$ cat config.mk
export PLATFORM = asap7
export DESIGN_NAME = seq_multiplier
export DESIGN_NICKNAME = d
export VERILOG_FILES = /design/src/rtl/mult_pkg.sv /design/src/rtl/mult_operand_cond.sv /design/src/rtl/seq_multiplier.sv
export SDC_FILE = /design/constraint.sdc
export NUM_CORES = 1
export LEC_CHECK = 0
export ABC_AREA = 1
export BUFFER_PORTS_ARGS = -buffer_cell BUFx4_ASAP7_75t_R
export CELL_PAD_IN_SITES_DETAIL_PLACEMENT = 0
export CELL_PAD_IN_SITES_GLOBAL_PLACEMENT = 2
export CORE_MARGIN = 1.2
export CORE_UTILIZATION = 31
export CORNER = BC
export CTS_CLUSTER_SIZE = 24
export DETAILED_ROUTE_END_ITERATION = 12
export GPL_ROUTABILITY_DRIVEN = 0
export PLACE_DENSITY = 0.68
export SYNTH_ARGS = -nofsm -noshare
export SYNTH_HDL_FRONTEND = slang
export SYNTH_SLANG_ARGS = --single-unit
export TNS_END_PERCENT = 50
$ cat constraint.sdc
# times in ps, capacitances in fF
create_clock -name clk -period 395 [get_ports clk]
set_input_delay 19.75 -clock clk [delete_from_list [all_inputs] [get_ports clk]]
set_output_delay 19.75 -clock clk [all_outputs]
set_load 5 [all_outputs]
$ cat src/rtl/mult_pkg.sv
// Shared types and helpers for the sequential shift-add multiplier.
package mult_pkg;

  localparam int DEFAULT_WIDTH = 32;

  typedef enum logic [1:0] {
    IDLE   = 2'd0,
    CALC   = 2'd1,
    FINISH = 2'd2,
    DONE   = 2'd3
  } state_e;

  // Counter must be able to hold the value WIDTH itself.
  function automatic int cnt_width(input int width);
    return $clog2(width + 1);
  endfunction

endpackage

$ cat src/rtl/mult_operand_cond.sv
// Converts one operand to an unsigned magnitude plus sign bit.
module mult_operand_cond #(
  parameter int WIDTH = 32
) (
  input  logic [WIDTH-1:0] operand_i,
  input  logic             signed_mode_i,
  output logic [WIDTH-1:0] magnitude_o,
  output logic             sign_o
);

  // The most-negative value negates to itself, which is the correct magnitude
  // when read as unsigned.
  assign sign_o      = signed_mode_i & operand_i[WIDTH-1];
  assign magnitude_o = sign_o ? (~operand_i + WIDTH'(1)) : operand_i;

endmodule

$ cat src/rtl/seq_multiplier.sv
// Sequential shift-add multiplier, fixed WIDTH+1 cycle latency, signed/unsigned per op.
module seq_multiplier
  import mult_pkg::*;
#(
  parameter int WIDTH = DEFAULT_WIDTH
) (
  input  logic               clk,
  input  logic               reset,
  input  logic               start,
  input  logic               signed_mode,
  input  logic [WIDTH-1:0]   data_a,
  input  logic [WIDTH-1:0]   data_b,
  output logic               busy,
  output logic               done,
  output logic [2*WIDTH-1:0] result,
  output state_e             dbg_state
);

  localparam int             CNT_W    = cnt_width(WIDTH);
  localparam int             PW       = 2 * WIDTH;
  localparam logic [CNT_W-1:0] CNT_LAST = CNT_W'(WIDTH);

  // Handshake: a request is taken when start=1 at a rising edge while the
  // unit is in IDLE or DONE; busy is high from that edge until the edge that
  // raises done, and done is high for exactly the one cycle after it.

  state_e           state_q, state_d;
  logic [PW-1:0]    acc_q, acc_d;
  logic [WIDTH-1:0] mcand_q, mcand_d;
  logic [WIDTH-1:0] mplier_q, mplier_d;
  logic [CNT_W-1:0] cnt_q, cnt_d;
  logic             neg_q, neg_d;
  logic [PW-1:0]    result_q, result_d;
  logic             done_q, done_d;

  logic [WIDTH-1:0] mag_a, mag_b;
  logic             sign_a, sign_b;
  logic [WIDTH:0]   upper_sum;
  logic [PW-1:0]    acc_step;

  mult_operand_cond #(.WIDTH(WIDTH)) u_cond_a (
    .operand_i     (data_a),
    .signed_mode_i (signed_mode),
    .magnitude_o   (mag_a),
    .sign_o        (sign_a)
  );

  mult_operand_cond #(.WIDTH(WIDTH)) u_cond_b (
    .operand_i     (data_b),
    .signed_mode_i (signed_mode),
    .magnitude_o   (mag_b),
    .sign_o        (sign_b)
  );

  // The carry out of the upper-half add becomes the new MSB after the shift.
  assign upper_sum = {1'b0, acc_q[PW-1:WIDTH]}
                   + {1'b0, (mplier_q[0] ? mcand_q : {WIDTH{1'b0}})};
  assign acc_step  = {upper_sum, acc_q[WIDTH-1:1]};

  always_ff @(posedge clk or posedge reset) begin
    if (reset) begin
      state_q  <= IDLE;
      acc_q    <= '0;
      mcand_q  <= '0;
      mplier_q <= '0;
      cnt_q    <= '0;
      neg_q    <= 1'b0;
      result_q <= '0;
      done_q   <= 1'b0;
    end else begin
      state_q  <= state_d;
      acc_q    <= acc_d;
      mcand_q  <= mcand_d;
      mplier_q <= mplier_d;
      cnt_q    <= cnt_d;
      neg_q    <= neg_d;
      result_q <= result_d;
      done_q   <= done_d;
    end
  end

  always_comb begin
    state_d  = state_q;
    acc_d    = acc_q;
    mcand_d  = mcand_q;
    mplier_d = mplier_q;
    cnt_d    = cnt_q;
    neg_d    = neg_q;
    result_d = result_q;
    done_d   = 1'b0;

    case (state_q)
      IDLE, DONE: begin
        if (start) begin
          state_d  = CALC;
          mcand_d  = mag_a;
          mplier_d = mag_b;
          neg_d    = sign_a ^ sign_b;
          acc_d    = '0;
          cnt_d    = '0;
        end
      end
      CALC: begin
        acc_d    = acc_step;
        mplier_d = {1'b0, mplier_q[WIDTH-1:1]};
        cnt_d    = cnt_q + CNT_W'(1);
        if (cnt_d == CNT_LAST) state_d = FINISH;
      end
      FINISH: begin
        // Negating a zero accumulator yields zero, so no -0 case exists.
        result_d = neg_q ? (~acc_q + PW'(1)) : acc_q;
        done_d   = 1'b1;
        state_d  = DONE;
      end
      default: state_d = IDLE;
    endcase
  end

  assign busy      = (state_q == CALC) || (state_q == FINISH);
  assign done      = done_q;
  assign result    = result_q;
  assign dbg_state = state_q;

endmodule
==> flow_summary_export.csv, run 1 <==
group,metric,value,unit
timing,rsz0062_at_grt,"false",
worst_setup_path,crit_top_cell,"INVx1",
placed_design,dp_hpwl,4430,um
synth,syn_avg_cell_area,0.125,um2
worst_setup_path,slowest_delay,71,ps
drt,wl_per_cell,2.18,um
worst_setup_path,cp_max_fo,20,
floorplan,io_pins,136,
placed_design,place_area,258,um2
clocking,htree_levels,1,
finish,stdcell_area,274,um2
clocking,cts_buffer_depth,3,
timing,timing.hold.ws,5.67,ps
timing,max_freq,2920,MHz
clocking,ctsRootBufferMaster,"BUFx8",
global_routing,grtUsageTotal,0.0751,
global_routing,grt_pass1_wl,8660,um
clocking,cts_tree,"built",
hold_path,min_from,"data_a[9]",
drt,dr_total_vias,16900,
synth,yosysSeqAreaShare,0.330,
synth,syn-cell-area,232,um2
drt,drtPass1Iterations,4,
drt,routed_wl,5570,um
pwr,powerDensity,6640,mW/mm2
drt,antenna_left,0,
timing,skew,7.68,ps
floorplan,rows,100,
run,drv_cap,0,
clocking,cts_buffers,14,
worst_setup_path,reg2reg_to,"mplier_q[8]$_DFFE_PP0P_",
drt,via_per_inst,6.62,
status,violations,"max-slew violations",
finish,diodes,0,
worst_setup_path,worstSetupPathType,"reg -> reg",
pwr,total_leakage_power,0.153,uW
global_routing,grt_max_degree,110,
worst_setup_path,cp-end-kind,"register",
worst_setup_path,path_cells,"INVx1 -> NOR2x2 -> NOR2x1 -> AND2x2 -> INVx1 -> BUFx3 -> OA21x2 -> OAI22x1",
floorplan,fp.dieH,29.8,um
hold_path,hold_depth,4,
timing,finalHoldViolations,0,
finish,drive_gt1_frac,0.285,
timing,setup_tns,0,ps
pwr,ir_drop,5.02,mV
floorplan,start_util,0.315,
finish,nNetsFinal,2365,
finish,area_delta_synth_final,18.2,%
timing,setup_ws,52.8,ps
worst_setup_path,start_kind,"register",
clocking,cts_num_sinks,202,
worst_setup_path,r2r_start,"dbg_state[0]$_DFFE_PP0P_",
drt,drtIter0Drc,344,
clocking,insertion_delay,66,ps
drt,route.detailed.drc,0,
worst_setup_path,crit_arrival,391,ps
floorplan,die_area,886,um2
timing,worst_pin_slew,335,ps
timing,finalWorstPathRequiredPeriod,342,ps
global_routing,m4_usage,0.0137,
hold_path,min_path_type,"in -> reg",
global_routing,gr-total-overflow,0,
global_routing,grt-busiest-layer,"M2",
timing,finalSetupViolCount,0,
synth,yosys_warnings,1,
worst_setup_path,crit_required,444,ps
floorplan,die_w,29.8,um
hold_path,hold_end,"mcand_q[9]$_DFFE_PP0P_",
placed_design,port_buffers,135,
floorplan,core_region_area,738,um2
placed_design,place_ws,50.7,ps
worst_setup_path,r2r_slack,53,ps
timing,slew_headroom,-0.0459,
worst_setup_path,slowest_stage,"DFFASRHQNx1",
synth,syn-instance-count,1852,
global_routing,use_m2,0.191,
status,outcome,"finished with violations",
synth,ys_seq_elements,202,
worst_setup_path,reg2reg_depth,8,
global_routing,use_m3,0.150,
global_routing,grt_pass1_vias,15600,
synth,ys_types,41,
clocking,clk_pin_slew,13,ps
timing,period_share,0.866,
timing,slew_violations,29,
-- cells in the mapped netlist (all sizes together) --
cell / count / area, um2
AND2: 104 / 9.33
AND3: 73 / 6.68
AND4: 16 / 1.63
AND5: 1 / 0.117
AO21: 194 / 17.0
AO22: 6 / 0.816
AO32: 38 / 4.43
AOI21: 101 / 11.8
BUF: 79 / 6.40
DFFASRHQN: 202 / 76.6
FA: 1 / 0.204
INV: 277 / 12.2
MAJ: 4 / 0.525
NAND2: 137 / 12.6
NAND3: 15 / 2.41
NOR2: 236 / 21.7
NOR3: 16 / 2.57
OA21: 53 / 5.41
OA211: 1 / 0.117
OA22: 1 / 0.146
OAI21: 138 / 16.1
OAI22: 22 / 3.21
OR2: 9 / 0.787
OR3: 5 / 0.437
OR4: 6 / 0.612
OR5: 3 / 0.350
TIEHI: 1 / 0.0437
XNOR2: 12 / 1.92
XOR2: 101 / 16.2
-- state kept, by name, summed over array words and instances (netlist names) --
register and cells:
done 1, neg_q 1, result 64, dbg_state 2, acc_q 64, cnt_q 6
mplier_q 32, mcand_q 32
-- repair_timing --
| action | CTS | global route |
|---|---|---|
| resized for setup | 0 | 0 |
| hold endpoints to repair | 122 | 3 |
| hold buffers | 146 | 1 |
| setup buffers | 0 | 0 |
-- where the power goes --
part / switching, uW / internal, uW / total, uW
registers: 33.8 / 581 / 615
clock network: 286 / 362 / 648
logic: 300 / 259 / 560
total: 620 / 1200 / 1820
-- how the worst max path moves through the flow --
stage	start	end	slack, ps	cells past startpoint
6_report	dbg_state[0]$_DFFE_PP0P_	mplier_q[8]$_DFFE_PP0P_	53	8
5_1_grt	dbg_state[0]$_DFFE_PP0P_	mplier_q[3]$_DFFE_PP0P_	33	8
4_1_cts	dbg_state[0]$_DFFE_PP0P_	mcand_q[25]$_DFFE_PP0P_	51	8
3_5_place_dp	dbg_state[0]$_DFFE_PP0P_	mplier_q[3]$_DFFE_PP0P_	51	8
3_3_place_gp	dbg_state[0]$_DFFE_PP0P_	mcand_q[25]$_DFFE_PP0P_	55	8
2_1_floorplan	mplier_q[0]$_DFFE_PP0P_	acc_q[51]$_DFFE_PP0P_	133	14
-- worst max-delay path, delay by kind of cell (launching register included) --
kind | cells | cell delay (ps)
buffers and inverters | 3 | 128
AOI/OAI and AO/OA | 2 | 27
and+or+nand+nor | 3 | 91
DFF | 1 | 71
-- stage by stage --
step	cells	total power, uW	utilization
after floorplan	2053	1070	-
after global routing	2553	1890	0.372
final	2553	1820	0.372
after CTS	2552	1840	0.372
after detailed placement	2384	1150	0.350
after global placement	2384	1150	0.350
-- kinds of logic (layout without fill, tap and decap cells) --
logic type | count (synthesis) | after routing | synth area share
DFF | 202 | 202 | 0.330
xor gates and xnor gates | 113 | 113 | 0.0781
other | 1 | 202 | 0.000188
buffers and inverters | 356 | 605 | 0.0801
AOI/OAI and AO/OA | 554 | 554 | 0.254
adders and majority gates | 5 | 5 | 0.00314
and+or+nand+nor | 621 | 621 | 0.255
-- routing by layer --
metal	wire length, um	part of all wire
M7	0	0
M6	0	0
M5	98	0.018
M4	316	0.057
M3	2660	0.48
M2	2490	0.45
-- cell usage in the layout (no fill, tap or decap), types with 10 or more instances in the layout --
master | Yosys | layout
BUFx16f | 0 | 12
DFFASRHQNx1 | 202 | 202
XOR2x2 | 100 | 100
INVx1 | 273 | 271
OA21x2 | 53 | 53
TIEHIx1 | 1 | 202
AOI21x1 | 101 | 101
AO21x1 | 194 | 194
NOR2x1 | 218 | 217
OAI21x1 | 138 | 138
AND2x2 | 100 | 100
AND4x1 | 16 | 16
OAI22x1 | 22 | 22
NAND3x1 | 15 | 15
BUFx4 | 0 | 135
BUFx3 | 0 | 19
XNOR2x2 | 12 | 12
NOR3x1 | 16 | 16
NOR2x2 | 18 | 19
AO32x1 | 38 | 38
NAND2x1 | 127 | 127
NAND2x2 | 10 | 10
AND3x1 | 67 | 67
BUFx2 | 73 | 150
-- cell type report --
class / count / area (um2)
inverters: 277 / 12.3
clock buffers: 21 / 5.18
well taps: 251 / 7.32
tie cells: 202 / 8.84
flip-flops and latches: 202 / 76.6
fillers: 3869 / 463
multi-input cells: 1293 / 137
clock inverters: 1 / 0.321
repair buffers: 306 / 26.9
Power figures use the tool's default switching activity.
==> run 2: changes to the inputs <==
--- a/config.mk
+++ b/config.mk
@@ -9,13 +9,14 @@
 export BUFFER_PORTS_ARGS = -buffer_cell BUFx4_ASAP7_75t_R
 export CELL_PAD_IN_SITES_DETAIL_PLACEMENT = 0
 export CELL_PAD_IN_SITES_GLOBAL_PLACEMENT = 2
+export CORE_ASPECT_RATIO = 0.7
 export CORE_MARGIN = 1.2
 export CORE_UTILIZATION = 31
 export CORNER = BC
 export CTS_CLUSTER_SIZE = 24
 export DETAILED_ROUTE_END_ITERATION = 12
 export GPL_ROUTABILITY_DRIVEN = 0
-export PLACE_DENSITY = 0.68
+export PLACE_DENSITY = 0.66
 export SYNTH_ARGS = -nofsm -noshare
 export SYNTH_HDL_FRONTEND = slang
 export SYNTH_SLANG_ARGS = --single-unit
==> constraint.sdc (replaced) <==
# times in ps, capacitances in fF
create_clock -name clk -period 435 [get_ports clk]
set_input_delay 21.75 -clock clk [delete_from_list [all_inputs] [get_ports clk]]
set_output_delay 21.75 -clock clk [all_outputs]
set_load 5 [all_outputs]
==> run 2 against run 1 <==
The flow now finishes without violations. Critical path type unchanged. Power is 7.3% lower. First-iteration DRC count is 1.2% lower. Flip-flop and latch count stayed put. Clock power is 4.0% lower. Sequential share of layout area is 0.44 points higher. Setup slack better by 42 ps. Largest cell class unchanged. Utilization is 0.74 points lower. Non-clock buffer count is 46 lower. Cell count is 3.3% lower.
==> flow_summary_export.csv, run 2 (same netlist as run 1, synthesis figures left out) <==
group,metric,value,unit
timing,skew,7.72,ps
finish,nFillCells,3810,
floorplan,rows,84,
pwr,combinationalPowerShare,0.301,
drt,routed_wl,6070,um
global_routing,grt_max_degree,110,
pwr,total_leakage_power,0.151,uW
pwr,p_int,1100,uW
clocking,insertion_delay,66,ps
timing,slew_headroom,0.0166,
clocking,clk_pin_slew,16,ps
timing,worst_pin_slew,315,ps
floorplan,io_pins,136,
placed_design,dp_hpwl,4700,um
global_routing,grt_pass1_vias,15700,
run,drv_cap,0,
global_routing,grt_pass1_wl,9120,um
timing,finalHoldViolations,0,
finish,nNetsFinal,2319,
clocking,cts_tree,"built",
status,outcome,"complete, no violations",
pwr,clockPowerShare,0.368,
finish,area_delta_synth_final,16.3,%
clocking,cts_num_sinks,202,
worst_setup_path,start_kind,"register",
timing,finalSetupViolCount,0,
drt,via_per_inst,7.04,
pwr,p_switching,588,uW
clocking,ctsRootBufferMaster,"BUFx8",
pwr,ir_drop,3.34,mV
drt,antenna_left,0,
drt,wl_per_cell,2.46,um
timing,timing.hold.ws,3.29,ps
timing,max_freq,2940,MHz
finish,fin_util,0.365,
pwr,p_seq_frac,0.331,
finish,layout_common_cells,"271 x INVx1, 217 x NOR2x1, 202 x DFFASRHQNx1, 202 x TIEHIx1, 194 x AO21x1",
placed_design,place_area,257,um2
worst_setup_path,cp_max_fo,55,
finish,final_common_cell,"INVx1",
clocking,postCtsResizedCells,0,
worst_setup_path,crit_required,483,ps
placed_design,port_buffers,135,
clocking,cts_buffers,14,
drt,drtIter0Drc,340,
placed_design,dp.cells,2339,
global_routing,grtUsageTotal,0.0810,
timing,finalWorstPathRequiredPeriod,340,ps
drt,drtPass1Iterations,3,
finish,finalNonFillerCells,2468,
worst_setup_path,worstSetupPathType,"reg -> reg",
finish,diodes,0,
worst_setup_path,crit_arrival,388,ps
floorplan,die_w,35.1,um
timing,setup_tns,0,ps
floorplan,core_region_area,741,um2
drt,route.detailed.drc,0,
global_routing,gr-total-overflow,0,
floorplan,start_util,0.313,
finish,drive_gt1_frac,0.270,
pwr,swShare,0.348,
clocking,htree_levels,1,
timing,slew_violations,0,
floorplan,fp.dieH,25.3,um
finish,stdcell_area,270,um2
floorplan,die_area,888,um2
timing,rsz0062_at_grt,"false",
drt,dr_total_vias,17400,
hold_path,min_path_type,"in -> reg",
pwr,powerDensity,6250,mW/mm2
clocking,cts_buffer_depth,3,
timing,period_share,0.781,
worst_setup_path,cp-end-kind,"register",
==> run 2: changes by cell type in the layout (fill, tap and decap cells not counted), sizes merged <==
| cell | delta |
|---|---|
| BUF | -48 |
| INV | +3 |
==> run 2: worst max-delay path: stages (launching register included) <==
cell         delay, ps
DFFASRHQNx1         42
BUFx6f              19
INVx1               83
AOI21x1             24
INVx1               13
AOI21x1             15
NAND3x1             24
XOR2x2              29
AO21x1              13
==> run 2: what timing repair did <==
item / in CTS / in global routing
hold buffers: 106 / 0
endpoints found under the hold margin: 82 / 0
setup buffers: 0 / 0
==> run 2: layout make-up <==
type | count | area [um2] | share of cell area
Tie cell | 202 | 8.84 | 0.0327
Sequential cell | 202 | 76.6 | 0.283
Clock buffer | 19 | 5.19 | 0.0192
Tap cell | 211 | 6.15 | 0.0228
Inverter | 277 | 12.2 | 0.0453
Clock inverter | 4 | 0.656 | 0.00243
Multi-Input combinational cell | 1293 | 137 | 0.507
Timing Repair Buffer | 260 | 23.5 | 0.0868
==> run 2: final timing paths <==
kind	depth (start not counted)	startpoint	slack, ps	end
hold / removal	6	data_b[26]	3	mplier_q[26]$_DFFE_PP0P_
setup / recovery	8	neg_q$_DFFE_PP0P_	95	result[54]$_DFFE_PP0P_
min in group asynchronous	4	reset	9	result[41]$_DFFE_PP0P_
setup reg to reg	8	neg_q$_DFFE_PP0P_	95	result[54]$_DFFE_PP0P_
max in group asynchronous	5	reset	281	acc_q[18]$_DFFE_PP0P_
hold reg to reg	1	mplier_q[11]$_DFFE_PP0P_	38	mplier_q[11]$_DFFE_PP0P_
==> run 2: through the flow <==
| step | worst slack, ps | power (uW) |
|---|---|---|
| 3_5_place_dp | 96.2 | 1060 |
| 2_1_floorplan | 31.1 | 978 |
| 5_1_grt | 88.5 | 1750 |
| 3_3_place_gp | 99.0 | 1050 |
| 6_report | 95.2 | 1690 |
| 4_1_cts | 92.9 | 1700 |
==> run 2: power by group through the flow <==
stage	clock network (uW)	logic (uW)	registers (uW)
after floorplan	0	409	569
after global placement	0	482	571
after detailed placement	0	485	571
after CTS	635	508	560
after global routing	655	535	561
final	622	509	559
==> run 2: metal layers <==
layer	wire (um)	track usage
M2	3040	0.231
M3	2500	0.138
M4	420	0.0192
M5	111	0.0104
M6	0	0
M7	0	0
==> run 3: changes to the inputs <==
--- a/config.mk
+++ b/config.mk
@@ -5,7 +5,7 @@
 export SDC_FILE = /design/constraint.sdc
 export NUM_CORES = 1
 export LEC_CHECK = 0
-export ABC_AREA = 1
+export ABC_AREA = 0
 export BUFFER_PORTS_ARGS = -buffer_cell BUFx4_ASAP7_75t_R
 export CELL_PAD_IN_SITES_DETAIL_PLACEMENT = 0
 export CELL_PAD_IN_SITES_GLOBAL_PLACEMENT = 2
@@ -16,7 +16,7 @@
 export CTS_CLUSTER_SIZE = 24
 export DETAILED_ROUTE_END_ITERATION = 12
 export GPL_ROUTABILITY_DRIVEN = 0
-export PLACE_DENSITY = 0.66
+export PLACE_DENSITY = 0.64
 export SYNTH_ARGS = -nofsm -noshare
 export SYNTH_HDL_FRONTEND = slang
 export SYNTH_SLANG_ARGS = --single-unit
==> constraint.sdc (replaced) <==
# times in ps, capacitances in fF
create_clock -name clk -period 335 [get_ports clk]
set_input_delay 16.75 -clock clk [delete_from_list [all_inputs] [get_ports clk]]
set_output_delay 16.75 -clock clk [all_outputs]
set_load 5 [all_outputs]
==> run 3 against run 2 <==
Sequential share of layout area is 1.2 points higher. Wire length fell by 6.2%. Largest power group is now combinational logic. Clock skew down 0.94 ps.
==> flow_summary_export.csv, run 3 <==
group,metric,value,unit
pwr,p_switching,3200,uW
worst_setup_path,r2r_start,"mplier_q[0]$_DFFE_PP0P_",
worst_setup_path,critPathTopFamily,"compound AO/OA/AOI/OAI gates",
status,outcome,"complete, no violations",
synth,ys_seq_elements,202,
worst_setup_path,worstSetupPathType,"reg -> reg",
finish,nNetsFinal,2069,
timing,finalHoldViolations,0,
clocking,htree_levels,1,
timing,period_share,0.982,
clocking,cts_buffer_depth,3,
placed_design,port_buffers,135,
synth,async_flop_share,1.00,
timing,finalSetupViolCount,0,
timing,finalWorstPathRequiredPeriod,329,ps
finish,nFillCells,3467,
finish,diodes,0,
pwr,p_seq_frac,0.258,
timing,slew_violations,0,
global_routing,gr-total-overflow,0,
drt,wl_per_cell,2.58,um
clocking,cts_buffers,14,
floorplan,fp.dieH,24.6,um
timing,skew,6.78,ps
drt,routed_wl,5700,um
timing,setup_ws,6.18,ps
global_routing,grt_pass1_vias,14200,
synth,yosys-top-cells-count,"202 x DFFASRHQNx1, 142 x AO21x1, 132 x BUFx2",
global_routing,grt_pass1_wl,8480,um
drt,drtIter0Drc,292,
worst_setup_path,critical_path_buf_inv_count,2,
pwr,p_int,4500,uW
synth,synth.most_common_cell,"DFFASRHQNx1",
finish,layout_common_cells,"202 x DFFASRHQNx1, 202 x TIEHIx1, 148 x BUFx2, 142 x AO21x1, 135 x BUFx4",
floorplan,rows,81,
clocking,clk_pin_slew,14,ps
worst_setup_path,crit_arrival,376,ps
pwr,total_leakage_power,0.154,uW
drt,dr_total_vias,16300,
synth,ys_types,39,
worst_setup_path,crit_required,382,ps
worst_setup_path,reg2reg_depth,12,
pwr,clockPowerShare,0.104,
clocking,insertion_delay,66,ps
worst_setup_path,crit_top_cell,"OA21x2",
timing,timing.hold.ws,3.90,ps
floorplan,die_area,837,um2
pwr,swShare,0.416,
hold_path,min_path_type,"in -> reg",
drt,wl_m4,436,um
worst_setup_path,path_depth,12,
synth,yosys.area.top_type_share,0.352,
finish,area_delta_synth_final,19.3,%
worst_setup_path,path_cells,"BUFx3 -> OR3x1 -> INVx1 -> FAx1 -> OA21x2 -> OA21x2 -> AO211x2 -> AO211x2 -> OA31x2 -> OA21x2 -> XNOR2x2 -> AO32x1",
finish,seq_area,76.6,um2
drt,via_per_inst,7.39,
timing,slew_headroom,0.298,
finish,multi_input_area,126,um2
drt,m3_length,2350,um
worst_setup_path,slowest_stage,"DFFASRHQNx1",
clocking,cts_num_sinks,202,
worst_setup_path,cp_max_fo,5,
run,drv_cap,0,
clocking,ctsRootBufferMaster,"BUFx8",
pwr,powerDensity,29700,mW/mm2
worst_setup_path,start_kind,"register",
global_routing,grt_max_degree,95,
worst_setup_path,reg2reg_to,"acc_q[53]$_DFFE_PP0P_",
drt,m2Wirelength,2780,um
worst_setup_path,crit_end,"acc_q[53]$_DFFE_PP0P_",
synth,synthFlopType,"DFFASRHQNx1",
hold_path,hold_depth,5,
global_routing,grtUsageTotal,0.0792,
drt,route.detailed.drc,0,
synth,synthTopCellsByArea,"DFFASRHQNx1 35%, XNOR2x2 8.0%, AO21x1 5.7%",
synth,syn_avg_cell_area,0.139,um2
clocking,cts_tree,"built",
timing,max_freq,3040,MHz
synth,synth_largest_area_cell,"DFFASRHQNx1",
floorplan,io_pins,136,
pwr,combinationalPowerShare,0.637,
drt,drtPass1Iterations,4,
worst_setup_path,crit_start,"mplier_q[0]$_DFFE_PP0P_",
worst_setup_path,r2r_slack,6,ps
drt,antenna_left,0,
finish,drive_gt1_frac,0.417,
synth,syn-cell-area,218,um2
worst_setup_path,slowest_delay,53,ps
floorplan,die_w,34.1,um
synth,yosys_warnings,1,
synth,syn-instance-count,1569,
finish,stdcell_area,260,um2
placed_design,place_ws,18.4,ps
synth,yosysSeqAreaShare,0.352,
timing,worst_pin_slew,225,ps
placed_design,dp_hpwl,4220,um
floorplan,start_util,0.315,
placed_design,place_area,243,um2
clocking,postCtsResizedCells,0,
pwr,ir_drop,6.27,mV
worst_setup_path,cp-end-kind,"register",
floorplan,core_region_area,691,um2
run 3: power groups by stage:
stage / combinational (uW) / sequential, uW / clock (uW)
after floorplan: 4430 / 1690 / 0
after global placement: 4820 / 2010 / 0
after detailed placement: 4820 / 2010 / 0
after CTS: 4880 / 1990 / 821
after global routing: 5110 / 2020 / 850
final: 4910 / 1990 / 805
run 3: how the worst min path moves through the flow:
| stage | slack (ps) | from | to |
|---|---|---|---|
| 2_1_floorplan | 12 | start | dbg_state[1]$_DFFE_PP0P_ |
| 3_3_place_gp | 32 | start | dbg_state[1]$_DFFE_PP0P_ |
| 3_5_place_dp | 33 | start | dbg_state[1]$_DFFE_PP0P_ |
| 4_1_cts | 0.7 | data_b[3] | mplier_q[3]$_DFFE_PP0P_ |
| 5_1_grt | 0.5 | data_b[8] | mplier_q[8]$_DFFE_PP0P_ |
| 6_report | 4 | start | dbg_state[1]$_DFFE_PP0P_ |
run 3: area by class of cell:
cell class	instances	area share
Clock buffer	21	0.0209
Clock inverter	1	0.00124
Inverter	123	0.0209
Multi-Input combinational cell	1110	0.486
Sequential cell	202	0.295
Tap cell	203	0.0228
Tie cell	202	0.0340
Timing Repair Buffer	347	0.120
run 3: routing by layer:
| metal | track usage | up-vias | part of all wire |
|---|---|---|---|
| M7 | 0 | - | 0 |
| M6 | 0 | 0 | 0 |
| M5 | 0.0115 | 0 | 0.023 |
| M4 | 0.0225 | 100 | 0.077 |
| M3 | 0.133 | 760 | 0.41 |
| M2 | 0.225 | 9321 | 0.49 |
| M1 | - | 6149 | - |
run 3: cell families after synthesis:
group,share of synthesized area
xor gates and xnor gates,0.118
and+or+nand+nor,0.201
adders and majority gates,0.0124
buffers and inverters,0.0693
other,0.000201
DFF,0.352
AOI/OAI and AO/OA,0.247
run 3: tightest hold or removal path, stage by stage:
cell and delay, ps:
BUFx2 10, BUFx4 19, BUFx2 14, AOI22x1 6, BUFx2 13
run 3: per-stage QoR:
step | utilization | std cells | power, uW | TNS (ps)
2_1_floorplan | - | 1770 | 6120 | -115
3_3_place_gp | 0.351 | 2035 | 6830 | 0
3_5_place_dp | 0.351 | 2035 | 6830 | 0
4_1_cts | 0.375 | 2202 | 7690 | 0
5_1_grt | 0.376 | 2209 | 7980 | -0.970
6_report | 0.376 | 2209 | 7710 | 0
run 3: timing repair:
| action | in CTS | in global routing |
|---|---|---|
| endpoints found under the hold margin | 122 | 2 |
| endpoints found under the setup margin | 0 | 20 |
| hold buffers | 145 | 2 |
| setup buffers | 0 | 4 |
